===== config.mk =====
export PLATFORM = ihp-sg13g2
export DESIGN_NAME = pwm_multi_servo_flat
export DESIGN_NICKNAME = d
export VERILOG_FILES = /design/src/rtl/pwm_multi_servo_pkg.sv /design/src/rtl/pwm_multi_servo_if.sv /design/src/rtl/pwm_multi_servo_channel.sv /design/src/rtl/pwm_multi_servo.sv /design/src/flat_wrapper.sv
export SDC_FILE = /design/constraint.sdc
export NUM_CORES = 1
export LEC_CHECK = 0
export BUFFER_PORTS_ARGS = -buffer_cell sg13g2_buf_2
export CELL_PAD_IN_SITES_DETAIL_PLACEMENT = 2
export CELL_PAD_IN_SITES_GLOBAL_PLACEMENT = 2
export CORE_AREA = 22 22 163 96
export CTS_CLUSTER_SIZE = 8
export DETAILED_ROUTE_END_ITERATION = 16
export DIE_AREA = 0 0 185 118
export PLACE_DENSITY_LB_ADDON = 0.1
export REMOVE_ABC_BUFFERS = 1
export SLEW_MARGIN = 30
export SYNTH_ARGS = -nofsm -noshare
export SYNTH_HDL_FRONTEND = slang
export SYNTH_SLANG_ARGS = --single-unit

===== constraint.sdc =====
create_clock -name clk -period 2.6 [get_ports clk]
set_clock_uncertainty 0.1 [all_clocks]
set_input_delay 0.26 -clock clk [delete_from_list [all_inputs] [get_ports clk]]
set_output_delay 0.26 -clock clk [all_outputs]
set_load 0.005 [all_outputs]

===== src/rtl/pwm_multi_servo_pkg.sv =====
// Shared constants and helpers for the multi-channel servo PWM block.
// Default servo window: 80-tick period (20 ms at 0.25 ms/tick), 4..8 tick pulses.
package pwm_multi_servo_pkg;

    localparam int DEF_NUM_CH       = 4;
    localparam int DEF_PERIOD_TICKS = 80;
    localparam int DEF_CMP_W        = 7;
    localparam int DEF_MIN_TICKS    = 4;
    localparam int DEF_MAX_TICKS    = 8;
    localparam int CNT_W            = $clog2(DEF_PERIOD_TICKS);

    // Channel index width; a single channel still needs a 1-bit select.
    function automatic int ch_idx_w(input int n);
        return (n > 1) ? $clog2(n) : 1;
    endfunction

    // 0 parks the channel; anything else is forced into [min_ticks, max_ticks].
    function automatic int clamp_width(input int value, input int min_ticks, input int max_ticks);
        if (value == 0)
            return 0;
        else if (value < min_ticks)
            return min_ticks;
        else if (value > max_ticks)
            return max_ticks;
        return value;
    endfunction

endpackage


===== src/rtl/pwm_multi_servo_if.sv =====
// Load-side bus between the control FSM (master) and the servo PWM block (slave).
// load is a one-clk strobe; load_err answers one clk later; pending is level status.
interface pwm_multi_servo_if #(
    parameter int NUM_CH = pwm_multi_servo_pkg::DEF_NUM_CH,
    parameter int CMP_W  = pwm_multi_servo_pkg::DEF_CMP_W
);
    import pwm_multi_servo_pkg::*;

    localparam int CH_W = ch_idx_w(NUM_CH);

    logic              load;
    logic [CH_W-1:0]   load_ch;
    logic [CMP_W-1:0]  load_value;
    logic              load_err;
    logic [NUM_CH-1:0] pending;

    modport master (output load, load_ch, load_value, input load_err, pending);
    modport slave  (input load, load_ch, load_value, output load_err, pending);

endinterface


===== src/rtl/pwm_multi_servo_channel.sv =====
// One servo channel: double-buffered compare (shadow -> active on wrap) and output register.
// pwm_out follows cnt by one clk; no backpressure, writes are always accepted.
module pwm_servo_channel
    import pwm_multi_servo_pkg::*;
#(
    parameter int CW = CNT_W,
    parameter int VW = DEF_CMP_W
)(
    input  logic          clk,
    input  logic          reset_n,
    input  logic [CW-1:0] cnt,
    input  logic          wrap,
    input  logic          wr_en,
    input  logic [VW-1:0] wr_value,
    input  logic          ch_en,
    output logic          pending,
    output logic          pwm_out
);

    localparam int XW = (CW > VW) ? CW : VW;

    logic [VW-1:0] shadow;
    logic [VW-1:0] active;
    logic [XW-1:0] cnt_x;
    logic [XW-1:0] act_x;

    assign cnt_x = XW'(cnt);
    assign act_x = XW'(active);

    // A write landing on the wrap clk goes to shadow only; active takes the old shadow.
    always_ff @(posedge clk or negedge reset_n) begin
        if (!reset_n) begin
            shadow  <= '0;
            active  <= '0;
            pending <= 1'b0;
            pwm_out <= 1'b0;
        end else begin
            if (wrap)
                active <= shadow;
            if (wr_en)
                shadow <= wr_value;
            if (wr_en)
                pending <= 1'b1;
            else if (wrap)
                pending <= 1'b0;
            pwm_out <= ch_en && (cnt_x < act_x);
        end
    end

endmodule


===== src/rtl/pwm_multi_servo.sv =====
// Multi-channel servo PWM: shared period counter, per-channel clamped double-buffered compare.
// Outputs registered, one clk behind the counter; loads never stall, bad loads flag load_err.
module pwm_multi_servo
    import pwm_multi_servo_pkg::*;
#(
    parameter int NUM_CH       = DEF_NUM_CH,
    parameter int PERIOD_TICKS = DEF_PERIOD_TICKS,
    parameter int CMP_W        = DEF_CMP_W,
    parameter int MIN_TICKS    = DEF_MIN_TICKS,
    parameter int MAX_TICKS    = DEF_MAX_TICKS
)(
    input  logic               clk,
    input  logic               reset_n,
    input  logic               tick,
    input  logic [NUM_CH-1:0]  ch_en,
    pwm_multi_servo_if.slave   lif,
    output logic               period_start,
    output logic [NUM_CH-1:0]  pwm_out
);

    localparam int CW = $clog2(PERIOD_TICKS);

    logic [CW-1:0]     cnt;
    logic              wrap;
    logic              bad_ch;
    logic [CMP_W-1:0]  clamped;
    logic [NUM_CH-1:0] wr_en;
    logic [NUM_CH-1:0] pend_w;

    assign wrap    = tick && (cnt == CW'(PERIOD_TICKS - 1));
    assign bad_ch  = 32'(lif.load_ch) >= NUM_CH;
    assign clamped = CMP_W'(clamp_width(int'(lif.load_value), MIN_TICKS, MAX_TICKS));

    always_comb begin
        wr_en = '0;
        if (lif.load && !bad_ch)
            wr_en[lif.load_ch] = 1'b1;
    end

    always_ff @(posedge clk or negedge reset_n) begin
        if (!reset_n) begin
            cnt          <= '0;
            period_start <= 1'b0;
            lif.load_err <= 1'b0;
        end else begin
            if (tick)
                cnt <= wrap ? '0 : cnt + CW'(1);
            period_start <= wrap;
            lif.load_err <= lif.load && (bad_ch || (clamped != lif.load_value));
        end
    end

    for (genvar i = 0; i < NUM_CH; i++) begin : g_ch
        pwm_servo_channel #(
            .CW (CW),
            .VW (CMP_W)
        ) u_ch (
            .clk      (clk),
            .reset_n  (reset_n),
            .cnt      (cnt),
            .wrap     (wrap),
            .wr_en    (wr_en[i]),
            .wr_value (clamped),
            .ch_en    (ch_en[i]),
            .pending  (pend_w[i]),
            .pwm_out  (pwm_out[i])
        );
    end

    assign lif.pending = pend_w;

endmodule


===== src/flat_wrapper.sv =====
// flat-port wrapper written by rule: the top's interface ports become plain ports
module pwm_multi_servo_flat import pwm_multi_servo_pkg::*;
#(
    parameter int NUM_CH       = DEF_NUM_CH,
    parameter int PERIOD_TICKS = DEF_PERIOD_TICKS,
    parameter int CMP_W        = DEF_CMP_W,
    parameter int MIN_TICKS    = DEF_MIN_TICKS,
    parameter int MAX_TICKS    = DEF_MAX_TICKS
)
  (clk, reset_n, tick, ch_en, period_start, pwm_out, lif_load, lif_load_ch, lif_load_value, lif_load_err, lif_pending);
  pwm_multi_servo_if #(.NUM_CH(NUM_CH), .CMP_W(CMP_W)) lif_i ();
  input  logic clk;
  input  logic reset_n;
  input  logic tick;
  input  logic [NUM_CH-1:0] ch_en;
  output logic period_start;
  output logic [NUM_CH-1:0] pwm_out;
  input wire logic [$bits(lif_i.load)-1:0] lif_load;
  input wire logic [$bits(lif_i.load_ch)-1:0] lif_load_ch;
  input wire logic [$bits(lif_i.load_value)-1:0] lif_load_value;
  output wire logic [$bits(lif_i.load_err)-1:0] lif_load_err;
  output wire logic [$bits(lif_i.pending)-1:0] lif_pending;
  assign lif_i.load = lif_load;
  assign lif_i.load_ch = lif_load_ch;
  assign lif_i.load_value = lif_load_value;
  assign lif_load_err = lif_i.load_err;
  assign lif_pending = lif_i.pending;
  pwm_multi_servo #(.NUM_CH(NUM_CH), .PERIOD_TICKS(PERIOD_TICKS), .CMP_W(CMP_W), .MIN_TICKS(MIN_TICKS), .MAX_TICKS(MAX_TICKS)) u_core (.clk(clk), .reset_n(reset_n), .tick(tick), .ch_en(ch_en), .lif(lif_i), .period_start(period_start), .pwm_out(pwm_out));
endmodule

-- After elaboration in Yosys (flattened, before gate mapping)
Index checks and enable logic that the tools add are counted.
- bits in registers: 73
- input bits: 17
- logic and storage cells: 58
- output and inout port bits: 10
- reductions and logical operators: 12
- multiplexer cells: 16
- $lt $le $gt $ge: 8
- $add $sub $neg: 1
- equal/unequal tests: 2
- operators by type and width (operator ; number):
    7-bit < comparator ; 4
    7-bit 2-to-1 mux ; 3
    4-bit 2-to-1 mux ; 3
    1-bit 2-to-1 mux ; 9
    2-bit nonzero test ; 4
    7-bit by 1-bit adder with 7-bit output, second input constant ; 1
    7-bit equality test, second input constant ; 1
    7-bit by 4-bit > comparator with 1-bit output, second input constant ; 1
    1-bit logical AND ; 7
    7-bit zero test ; 1
    7-bit by 3-bit < comparator with 1-bit output, second input constant ; 1
    7-bit != test ; 1
    2-bit by 3-bit < comparator with 1-bit output, second input constant ; 1
    1-bit demux with 2-bit select ; 1
    2-bit by 1-bit >= comparator with 1-bit output, second input constant ; 1

-- Logic depth before layout (Yosys ltp)
Gate-level depths: netlist of run 1.
- depth after elaboration: 7
- depth in mapped cells: 6
- mapped depth without buffers: 5

-- Modules after synthesis
A second synthesis of run 1 with hierarchy kept.
- cells, all modules: 290
- area total of the unflattened synthesis: 5994.5 um^2
- by module, submodules not included (module ; cells an instance ; area an instance (um^2) ; seq. area each (um^2) ; times used):
    pwm_servo_channel ; 60 ; 1288.1 ; 783.8 ; 4
    pwm_multi_servo ; 50 ; 841.9 ; 440.9 ; 1

-- Least setup slack after synthesis of run 1
No wires, ideal clock.
- kind: register -> register
- start point: register u_core.cnt[4]
- end point: register u_core.g_ch[0].u_ch.active[2]
- arrival time: 929 ps
- slack: 1449 ps
- setup time: 122 ps
- cell stages (with the launch flop): 7
- required time: 2378 ps
- clock period less this slack: 1151 ps
- buffers on the path: 1
- cells stage by stage: dfrbpq_1 -> nor2_2 -> and3_1 -> nand3_1 -> inv_4 -> buf_16 -> mux2_1
- word-level cells in the longest chain between the ends: 2
- RTL lines (item ; line ; text):
    from (decl) ; pwm_multi_servo.sv:23 ; logic [CW-1:0] cnt;
    from (signal assigned) ; pwm_multi_servo.sv:47 ; cnt <= wrap ? '0 : cnt + CW'(1);
    7-bit equality test ; pwm_multi_servo.sv:30 ; assign wrap = tick && (cnt == CW'(PERIOD_TICKS - 1));
    1-bit logical AND ; pwm_multi_servo.sv:30 ;
    via u_core.g_ch[0].u_ch.wrap ; pwm_multi_servo_channel.sv:12 ; input logic wrap,
    to (signal assigned) ; pwm_multi_servo_channel.sv:39 ; active <= shadow;
    to (decl) ; pwm_multi_servo_channel.sv:23 ; logic [VW-1:0] active;
The timed path passes the listed nets, and every way through them passes these cells.
A chain may end at the register's enable or synchronous reset.

-- Final worst setup path of run 1
- start point: register u_core.cnt[3]
- end point: register u_core.g_ch[1].u_ch.active[0]
- word-level cells in the longest chain between the ends: 2
- RTL lines (item ; line):
    7-bit equality test ; pwm_multi_servo.sv:30
    1-bit logical AND ; pwm_multi_servo.sv:30
    to (signal assigned) ; pwm_multi_servo_channel.sv:39
    to (decl) ; pwm_multi_servo_channel.sv:23
Every way passes these cells.

==> results of run 1 <==
## cell families after synthesis
logic type | after synthesis
AOI/OAI and AO/OA | 36
and+or+nand+nor | 59
xor gates and xnor gates | 6
muxes | 20
DFF | 49
buffers and inverters | 33
## placed cells by master (no fill, tap or decap), types with 9 or more instances in the layout
cell	synthesis	layout
mux2_1	10	10
inv_1	17	24
buf_2	0	26
buf_1	13	11
nand2b_1	14	14
buf_8	1	9
dfrbpq_1	49	49
nand2_1	18	18
o21ai_1	22	22
mux2_2	10	10
## power groups by stage
stage / combinational, uW / sequential (uW) / clock [uW]
final: 350 / 1290 / 459
after global routing: 391 / 1310 / 493
after CTS: 355 / 1300 / 467
after detailed placement: 353 / 1310 / 0
after global placement: 325 / 1300 / 0
after floorplan: 216 / 1290 / 0
## cell type report
class                           count  area [um2]  area share
Clock inverter                      7        38.1     0.00862
Clock buffer                        9         212      0.0480
Sequential cell                    49        2400       0.543
Timing Repair Buffer               37         316      0.0714
Multi-Input combinational cell    121        1350       0.305
Inverter                           18         103      0.0234
## worst register-to-register path, stage delays in order, from the launching register on
cell      delay (ns)
dfrbpq_1        0.27
and3_1          0.18
nand3_1         0.22
inv_4           0.10
buf_1           0.24
mux2_2          0.24
## state kept, by name, indices dropped and copies added, names as in the netlist
name	cells
u_core.cnt	7
u_core.g_ch.u_ch.act_x	16
u_core.g_ch.u_ch.pending	4
u_core.g_ch.u_ch.pwm_out	4
u_core.g_ch.u_ch.shadow	16
u_core.lif.load_err	1
u_core.period_start	1
## path summary, 6_finish.rpt
check                                         startpoint                            end  slack, ns  depth (start not counted)
max reg2reg                                u_core.cnt[3]   u_core.g_ch[1].u_ch.act_x[0]       1.14                          5
min in group asynchronous                        reset_n            u_core.lif.load_err       0.24                          1
max                                        u_core.cnt[3]   u_core.g_ch[1].u_ch.act_x[0]       1.14                          5
min reg2reg                u_core.g_ch[3].u_ch.shadow[1]  u_core.g_ch[3].u_ch.shadow[1]       0.19                          2
max in group asynchronous                        reset_n  u_core.g_ch[3].u_ch.shadow[0]       1.58                          3
min                                             ch_en[0]    u_core.g_ch[0].u_ch.pwm_out       0.14                          3
## through the flow
stage,total power [uW],util,cell area [um2],cells
3_3_place_gp,1620,0.413,4170,225
3_5_place_dp,1660,0.413,4170,225
4_1_cts,2120,0.438,4420,241
2_1_floorplan,1500,-,3850,188
5_1_grt,2190,0.438,4420,241
6_report,2100,0.438,4420,241
## layer usage
metal | GRT usage | vias up
Metal1 | - | 793
Metal2 | 0.119 | 710
Metal3 | 0.0883 | 6
Metal4 | 0 | 0
Metal5 | 0 | -
==> reports/summary.txt, run 1 <==
Run status = complete, no violations
Worst Setup End Kind = flop
Nets = 253
Comb pwr share = 0.167
# diodes = 0
Clock slew at reported path FFs = 0.03 ns
Maximum vdd drop = 7.72 mV
Core area = 10100 um2
Initial antenna violation count = 0
Vias = 1509
Post-synth top cells = dfrbpq_1, o21ai_1, nand2_1
CTS buffer count = 9
Final worst slack = 1.14 ns
Hpwl dp = 6100 um
Fmax = 683 MHz
Multiplexer share of the synthesized area = 0.0949
Number of synthesized register bits = 49
Period utilization = 0.563
Hold buffers post-CTS = 0
Slew Viols, Final = 0
WL per Instance = 31.9 um
Endpoints failing setup = 0
Power Density = 476 nW/um2
CTS tree = built
Mapped Area = 4020 um2
WL Metal2 = 3990 um
Syn Area/Cell = 19.8 um2
Largest area contributor in the synthesized netlist = dfrbpq_1
CP Class = flop to flop
Slowest-stage cell, CP = dfrbpq_1
Total Negative Setup Slacks = 0 ns
Crit path cell chain = and3_1, nand3_1, inv_4, buf_1, mux2_2
Final Hold Fails = 0
Worst hold-check path type = input port to flop
Largest net degree at the start of global routing = 9
GP Congestion = 0.506
Max-cap viol count = 0
Max-fanout violation count = 0
Synth top area share = 0.598
Clk root buf = buf_8
Initial core utilization = 0.398
Compound-gate portion of the synthesized area = 0.0876
Vias in the first global route = 1740
Top Layer Used = Metal4
Switching Fraction = 0.216
Htree depth = 3
Post-CTS Setup Inserts = 0
Via/cell ratio = 6.26
Synth cell types = 26
Cell family with most CP delay = simple AND/OR/NAND/NOR gates
Total Routing Usage GR = 0.0509
Drt drc = 0
Number of DRC markers in iteration 0 = 64
Filler Cells Inserted = 651
Overflow after GRT = 0
Die ar. = 21800 um2
Simple-gate share of the synthesized area = 0.132
Max Buffers Root-to-Sink = 2
I/O pin total = 27
Antenna viol nets, final = 0
RSZ-0062 raised after global routing = no
Die span in y = 118 um
Metal4 Wirelength = 18 um
Sequential area share after synthesis = 0.598
Count leader, synth = dfrbpq_1
Drt pass-1 iters = 4
CP Max Fanout = 8
Tapcells = 0
Metal3 routed WL = 3680 um
Minimum clock period = 1.46 ns
Pre-CTS setup slack = 1.07 ns
Share of cells above drive strength 1 = 0.199
XOR/XNOR Fraction of Synth Area = 0.0217
Post-Route WL = 7690 um
Area Growth Syn to Fin = 10.0%
Worst Setup Start Kind = flop
Critical path buffer and inverter count = 2
Least-Margin Pin Slew = 0.489 ns
Yosys warns = 1
Int Power = 1650 uW
Clk Latency, worst-skew pair = 0.18 ns
Top_reg_cell synth = dfrbpq_1
IO Port Bufs = 26
Num Clock Sinks = 49
PostCTS Resize Cnt = 0
Rel. slew slack = 0.805
CP arrival = 1.42 ns
Synth Instances = 203
Hold_ws = 0.142 ns
Crit path largest cell delay = 0.27 ns
Power share of the clock group = 0.218
Top cells by area, synth = dfrbpq_1, mux2_2, o21ai_1
Psw = 454 uW
Share of total power in sequential cells = 0.615
Die width = 185 um
Worst EP required = 2.56 ns
Rows = 19
Leakage = 0.372 uW
Largest family of logic cells by synthesized area = simple AND/OR/NAND/NOR gates
Global-route wire length before repair = 12200 um
(Power assumes the default switching activity.)
==> run 2, diff against run 1 <==
--- a/config.mk
+++ b/config.mk
@@ -8,10 +8,10 @@
 export BUFFER_PORTS_ARGS = -buffer_cell sg13g2_buf_2
 export CELL_PAD_IN_SITES_DETAIL_PLACEMENT = 2
 export CELL_PAD_IN_SITES_GLOBAL_PLACEMENT = 2
-export CORE_AREA = 22 22 163 96
+export CORE_AREA = 22 22 177 103
 export CTS_CLUSTER_SIZE = 8
 export DETAILED_ROUTE_END_ITERATION = 16
-export DIE_AREA = 0 0 185 118
+export DIE_AREA = 0 0 199 125
 export PLACE_DENSITY_LB_ADDON = 0.1
 export REMOVE_ABC_BUFFERS = 1
 export SLEW_MARGIN = 30
==> constraint.sdc (replaced) <==
create_clock -name clk -period 1.3 [get_ports clk]
set_clock_uncertainty 0.1 [all_clocks]
set_input_delay 0.13 -clock clk [delete_from_list [all_inputs] [get_ports clk]]
set_output_delay 0.13 -clock clk [all_outputs]
set_load 0.005 [all_outputs]
==> reports/summary.txt, run 2 (synthesis results as in run 1) <==
Hold_sp = ch_en[2]
Core area = 12300 um2
Final Hold Fails = 0
Psw = 937 uW
Max-cap viol count = 0
CTS buffer count = 9
Global-route wire length before repair = 13200 um
Share of total power in sequential cells = 0.603
Initial core utilization = 0.327
Filler Cells Inserted = 819
Period utilization = 0.949
Hold Crit Depth = 3
Endpoints failing setup = 0
CP Max Fanout = 8
Power Density = 936 nW/um2
Clk Latency, worst-skew pair = 0.17 ns
Minimum clock period = 1.23 ns
Num Clock Sinks = 49
Critical path buffer and inverter count = 2
Nets = 266
Rows = 21
Tapcells = 0
Hold endpoint = u_core.g_ch[2].u_ch.pwm_out
Die width = 199 um
Int Power = 3320 uW
Antenna viol nets, final = 0
Worst Setup End Kind = flop
I/O pin total = 27
Worst r2r src = u_core.cnt[4]
Clk root buf = buf_8
Max-fanout violation count = 0
Worst Setup Start Kind = flop
R2R Setup Slk = 0.07 ns
Maximum vdd drop = 4.74 mV
Htree depth = 3
Reg-to-reg endpoint = u_core.g_ch[1].u_ch.act_x[2]
Crit path largest cell delay = 0.23 ns
Drt pass-1 iters = 4
Share of cells above drive strength 1 = 0.201
CTS tree = built
Least-Margin Pin Slew = 0.357 ns
Leakage = 0.500 uW
Cell family with most CP delay = simple AND/OR/NAND/NOR gates
WL per Instance = 33.2 um
Post-Route WL = 8430 um
Clock slew at reported path FFs = 0.03 ns
Number of DRC markers in iteration 0 = 82
Largest net degree at the start of global routing = 9
Via/cell ratio = 6.34
Power share of the clock group = 0.219
Post-Layout Cell Count = 254
Most frequent cells in the layout = dfrbpq_1, buf_2, inv_1
# diodes = 0
Fmax = 811 MHz
R2R cell count = 6
Hpwl dp = 6770 um
Die span in y = 125 um
Rel. slew slack = 0.858
Initial antenna violation count = 0
Area Growth Syn to Fin = 13.2%
Drt drc = 0
Overflow after GRT = 0
Run status = complete, no violations
IO Port Bufs = 26
Total Routing Usage GR = 0.0482
Worst EP required = 1.26 ns
Final core occ = 0.371
Switching Fraction = 0.220
Slew Viols, Final = 0
Vias = 1610
CP arrival = 1.19 ns
CP Class = flop to flop
Commonest non-fill, non-tap cell in the layout = dfrbpq_1
GP Congestion = 0.508
Crit path cell chain = nor2_2, and3_1, nand3_1, inv_4, buf_8, mux2_2
Die ar. = 24900 um2
Slowest-stage cell, CP = dfrbpq_1
Comb pwr share = 0.178
Placed insts = 237
Total chip power = 4260 uW
Max Buffers Root-to-Sink = 2
Worst hold-check path type = input port to flop
Vias in the first global route = 1784
==> run 2: changes by cell type in the layout (fill, tap and decap cells not counted), sizes merged <==
cell  delta
buf     +13
==> run 2: worst register-to-register path: cells and delay by family, from the launching register on <==
kind / cells / stage delay (ns)
buffers and inverters: 2 / 0.21
flip-flops: 1 / 0.23
AND/OR/NAND/NOR: 3 / 0.41
multiplexers: 1 / 0.18
==> run 2: cell type report <==
| type | count | area (um2) | area share |
|---|---|---|---|
| clock inverters | 7 | 38.1 | 0.00838 |
| clock buffers | 9 | 212 | 0.0467 |
| inverters | 18 | 103 | 0.0227 |
| flip-flops and latches | 49 | 2400 | 0.528 |
| repair buffers | 50 | 445 | 0.0977 |
| multi-input cells | 121 | 1350 | 0.297 |
==> run 2: power by group through the flow <==
stage                     combinational (uW)  sequential, uW  clock, uW
after detailed placement                 764            2590          0
after global placement                   710            2570          0
final                                    758            2570        931
after CTS                                770            2570        945
after global routing                     837            2590        996
after floorplan                          432            2580          0
==> run 2: metal layers <==
| layer | vias to the layer above | track usage | part of all wire | wire length, um |
|---|---|---|---|---|
| Metal1 | 818 | - | - | - |
| Metal5 | - | 0 | 0 | 0 |
| Metal4 | 0 | 0 | 0.0059 | 50 |
| Metal2 | 779 | 0.115 | 0.51 | 4320 |
| Metal3 | 13 | 0.0816 | 0.48 | 4060 |
==> run 2: what timing repair did <==
item | in CTS | in global routing
resized for setup | 0 | 1
hold buffers | 0 | 0
endpoints found under the setup margin | 0 | 11
setup buffers | 0 | 1
==> run 2: worst max path at each step <==
stage                  startpoint                            to  slack (ns)  cells after the start
finish              u_core.cnt[4]  u_core.g_ch[1].u_ch.act_x[2]        0.07                      6
global route        u_core.cnt[4]   u_core.g_ch[1].u_ch.pending       -0.01                      7
floorplan           u_core.cnt[2]  u_core.g_ch[1].u_ch.act_x[2]        0.14                      4
detailed placement  u_core.cnt[4]  u_core.g_ch[0].u_ch.act_x[2]        0.02                      6
CTS                 u_core.cnt[4]  u_core.g_ch[3].u_ch.act_x[2]       0.009                      6
global placement    u_core.cnt[4]  u_core.g_ch[3].u_ch.act_x[2]        0.13                      6
==> run 2: per-stage QoR <==
step	TNS [ns]	hold WS, ns	setup slack (ns)	area (um2)
3_3_place_gp	0	0.179	0.127	4290
4_1_cts	0	0.00640	0.00884	4540
5_1_grt	-0.0243	0.00885	-0.0102	4550
3_5_place_dp	0	0.190	0.0200	4290
6_report	0	0.0167	0.0669	4550
2_1_floorplan	0	0.103	0.143	3850
==> run 3, diff against run 2 <==
--- a/config.mk
+++ b/config.mk
@@ -8,10 +8,10 @@
 export BUFFER_PORTS_ARGS = -buffer_cell sg13g2_buf_2
 export CELL_PAD_IN_SITES_DETAIL_PLACEMENT = 2
 export CELL_PAD_IN_SITES_GLOBAL_PLACEMENT = 2
-export CORE_AREA = 22 22 177 103
+export CORE_AREA = 22 22 163 96
 export CTS_CLUSTER_SIZE = 8
 export DETAILED_ROUTE_END_ITERATION = 16
-export DIE_AREA = 0 0 199 125
+export DIE_AREA = 0 0 185 118
 export PLACE_DENSITY_LB_ADDON = 0.1
 export REMOVE_ABC_BUFFERS = 1
 export SLEW_MARGIN = 30
==> constraint.sdc (replaced) <==
create_clock -name clk -period 1.45 [get_ports clk]
set_clock_uncertainty 0.1 [all_clocks]
set_input_delay 0.145 -clock clk [delete_from_list [all_inputs] [get_ports clk]]
set_output_delay 0.145 -clock clk [all_outputs]
set_load 0.005 [all_outputs]
==> reports/summary.txt, run 3 (synthesis results as in run 1) <==
Filler Cells Inserted = 624
Post-Route WL = 7710 um
GP Congestion = 0.505
Die span in y = 118 um
Total Routing Usage GR = 0.0507
Final core occ = 0.443
Max Buffers Root-to-Sink = 2
CP Class = flop to flop
Worst Setup End Kind = flop
Max-cap viol count = 0
Post-CTS Setup Inserts = 0
Vias in the first global route = 1741
Hold_ws = 0.0282 ns
Clk root buf = buf_8
CTS buffer count = 9
Global-route wire length before repair = 12300 um
# diodes = 0
Die width = 185 um
Number of DRC markers in iteration 0 = 46
Clk Latency, worst-skew pair = 0.17 ns
Endpoints failing setup = 0
Htree depth = 3
Initial core utilization = 0.398
Clock slew at reported path FFs = 0.03 ns
Final Hold Fails = 0
Multi-input logic area = 1350 um2
Area Growth Syn to Fin = 11.3%
Worst Setup Start Kind = flop
RSZ-0062 raised after global routing = no
Slew Viols, Final = 0
Drt drc = 0
Leakage = 0.372 uW
Core area = 10100 um2
Hpwl dp = 6200 um
Via/cell ratio = 6.20
Rows = 19
CP Max Fanout = 8
Rel. slew slack = 0.842
Least-Margin Pin Slew = 0.397 ns
Worst hold-check path type = input port to flop
I/O pin total = 27
Run status = complete, no violations
Drt pass-1 iters = 3
Share of cells above drive strength 1 = 0.215
Fmax = 782 MHz
Maximum vdd drop = 7.81 mV
Tapcells = 0
Max-fanout violation count = 0
CTS tree = built
Initial antenna violation count = 0
Largest net degree at the start of global routing = 9
Power Density = 845 nW/um2
Most frequent cells in the layout = dfrbpq_1, buf_2, inv_1
Worst EP required = 1.40 ns
Minimum clock period = 1.28 ns
Hold buffers post-CTS = 0
Total chip power = 3780 uW
WL per Instance = 31.3 um
Placed insts = 230
Commonest non-fill, non-tap cell in the layout = dfrbpq_1
Antenna viol nets, final = 0
Die ar. = 21800 um2
Nets = 258
Period utilization = 0.882
Num Clock Sinks = 49
Post-Layout Cell Count = 246
Sequential cell area = 2400 um2
Vias = 1526
CP arrival = 1.23 ns
Overflow after GRT = 0
IO Port Bufs = 26
Total Negative Setup Slacks = 0 ns
PostCTS Resize Cnt = 0
==> run 3: cell count changes in the layout (fill, tap and decap cells not counted), sizes merged <==
cell  before  now
buf       59   51
==> run 3: metal layers <==
layer   track usage  vias to the layer above  share of wire  wire length (um)
Metal2        0.117                      719           0.51              3930
Metal1            -                      801              -                 -
Metal4            0                        0        0.00091                 7
Metal3       0.0891                        6           0.49              3770
Metal5            0                        -              0                 0
==> run 3: worst max-delay path, stage by stage, from the launching register on <==
cell      delay (ns)
dfrbpq_1        0.23
nor2_2          0.08
and3_1          0.15
nand3_1         0.16
inv_4           0.10
buf_4           0.15
mux2_2          0.19
==> run 3: final timing paths <==
kind	cells past startpoint	slack, ns	end	startpoint
worst max-delay path	6	0.17	u_core.g_ch[2].u_ch.act_x[0]	u_core.cnt[4]
worst min-delay path	3	0.03	u_core.g_ch[0].u_ch.pwm_out	ch_en[0]
worst max register to register	6	0.17	u_core.g_ch[2].u_ch.act_x[0]	u_core.cnt[4]
worst min register to register	2	0.19	u_core.g_ch[3].u_ch.shadow[3]	u_core.g_ch[3].u_ch.shadow[3]
max in group asynchronous	3	0.75	u_core.g_ch[2].u_ch.act_x[0]	reset_n
min in group asynchronous	1	0.13	u_core.lif.load_err	reset_n
==> run 3: through the flow <==
step / area [um2] / worst slack (ns)
floorplan: 3850 / 0.293
global placement: 4220 / 0.244
detailed placement: 4220 / 0.170
CTS: 4470 / 0.151
global route: 4470 / 0.0835
finish: 4470 / 0.171
==> run 3: layout make-up <==
class                           count  area share
Timing Repair Buffer               42      0.0820
Clock buffer                        9      0.0475
Sequential cell                    49       0.537
Clock inverter                      7     0.00852
Inverter                           18      0.0231
Multi-Input combinational cell    121       0.302
==> run 3: where the power goes <==
part           internal [uW]  switching [uW]
registers               2170             138
clock network            471             347
logic                    326             326
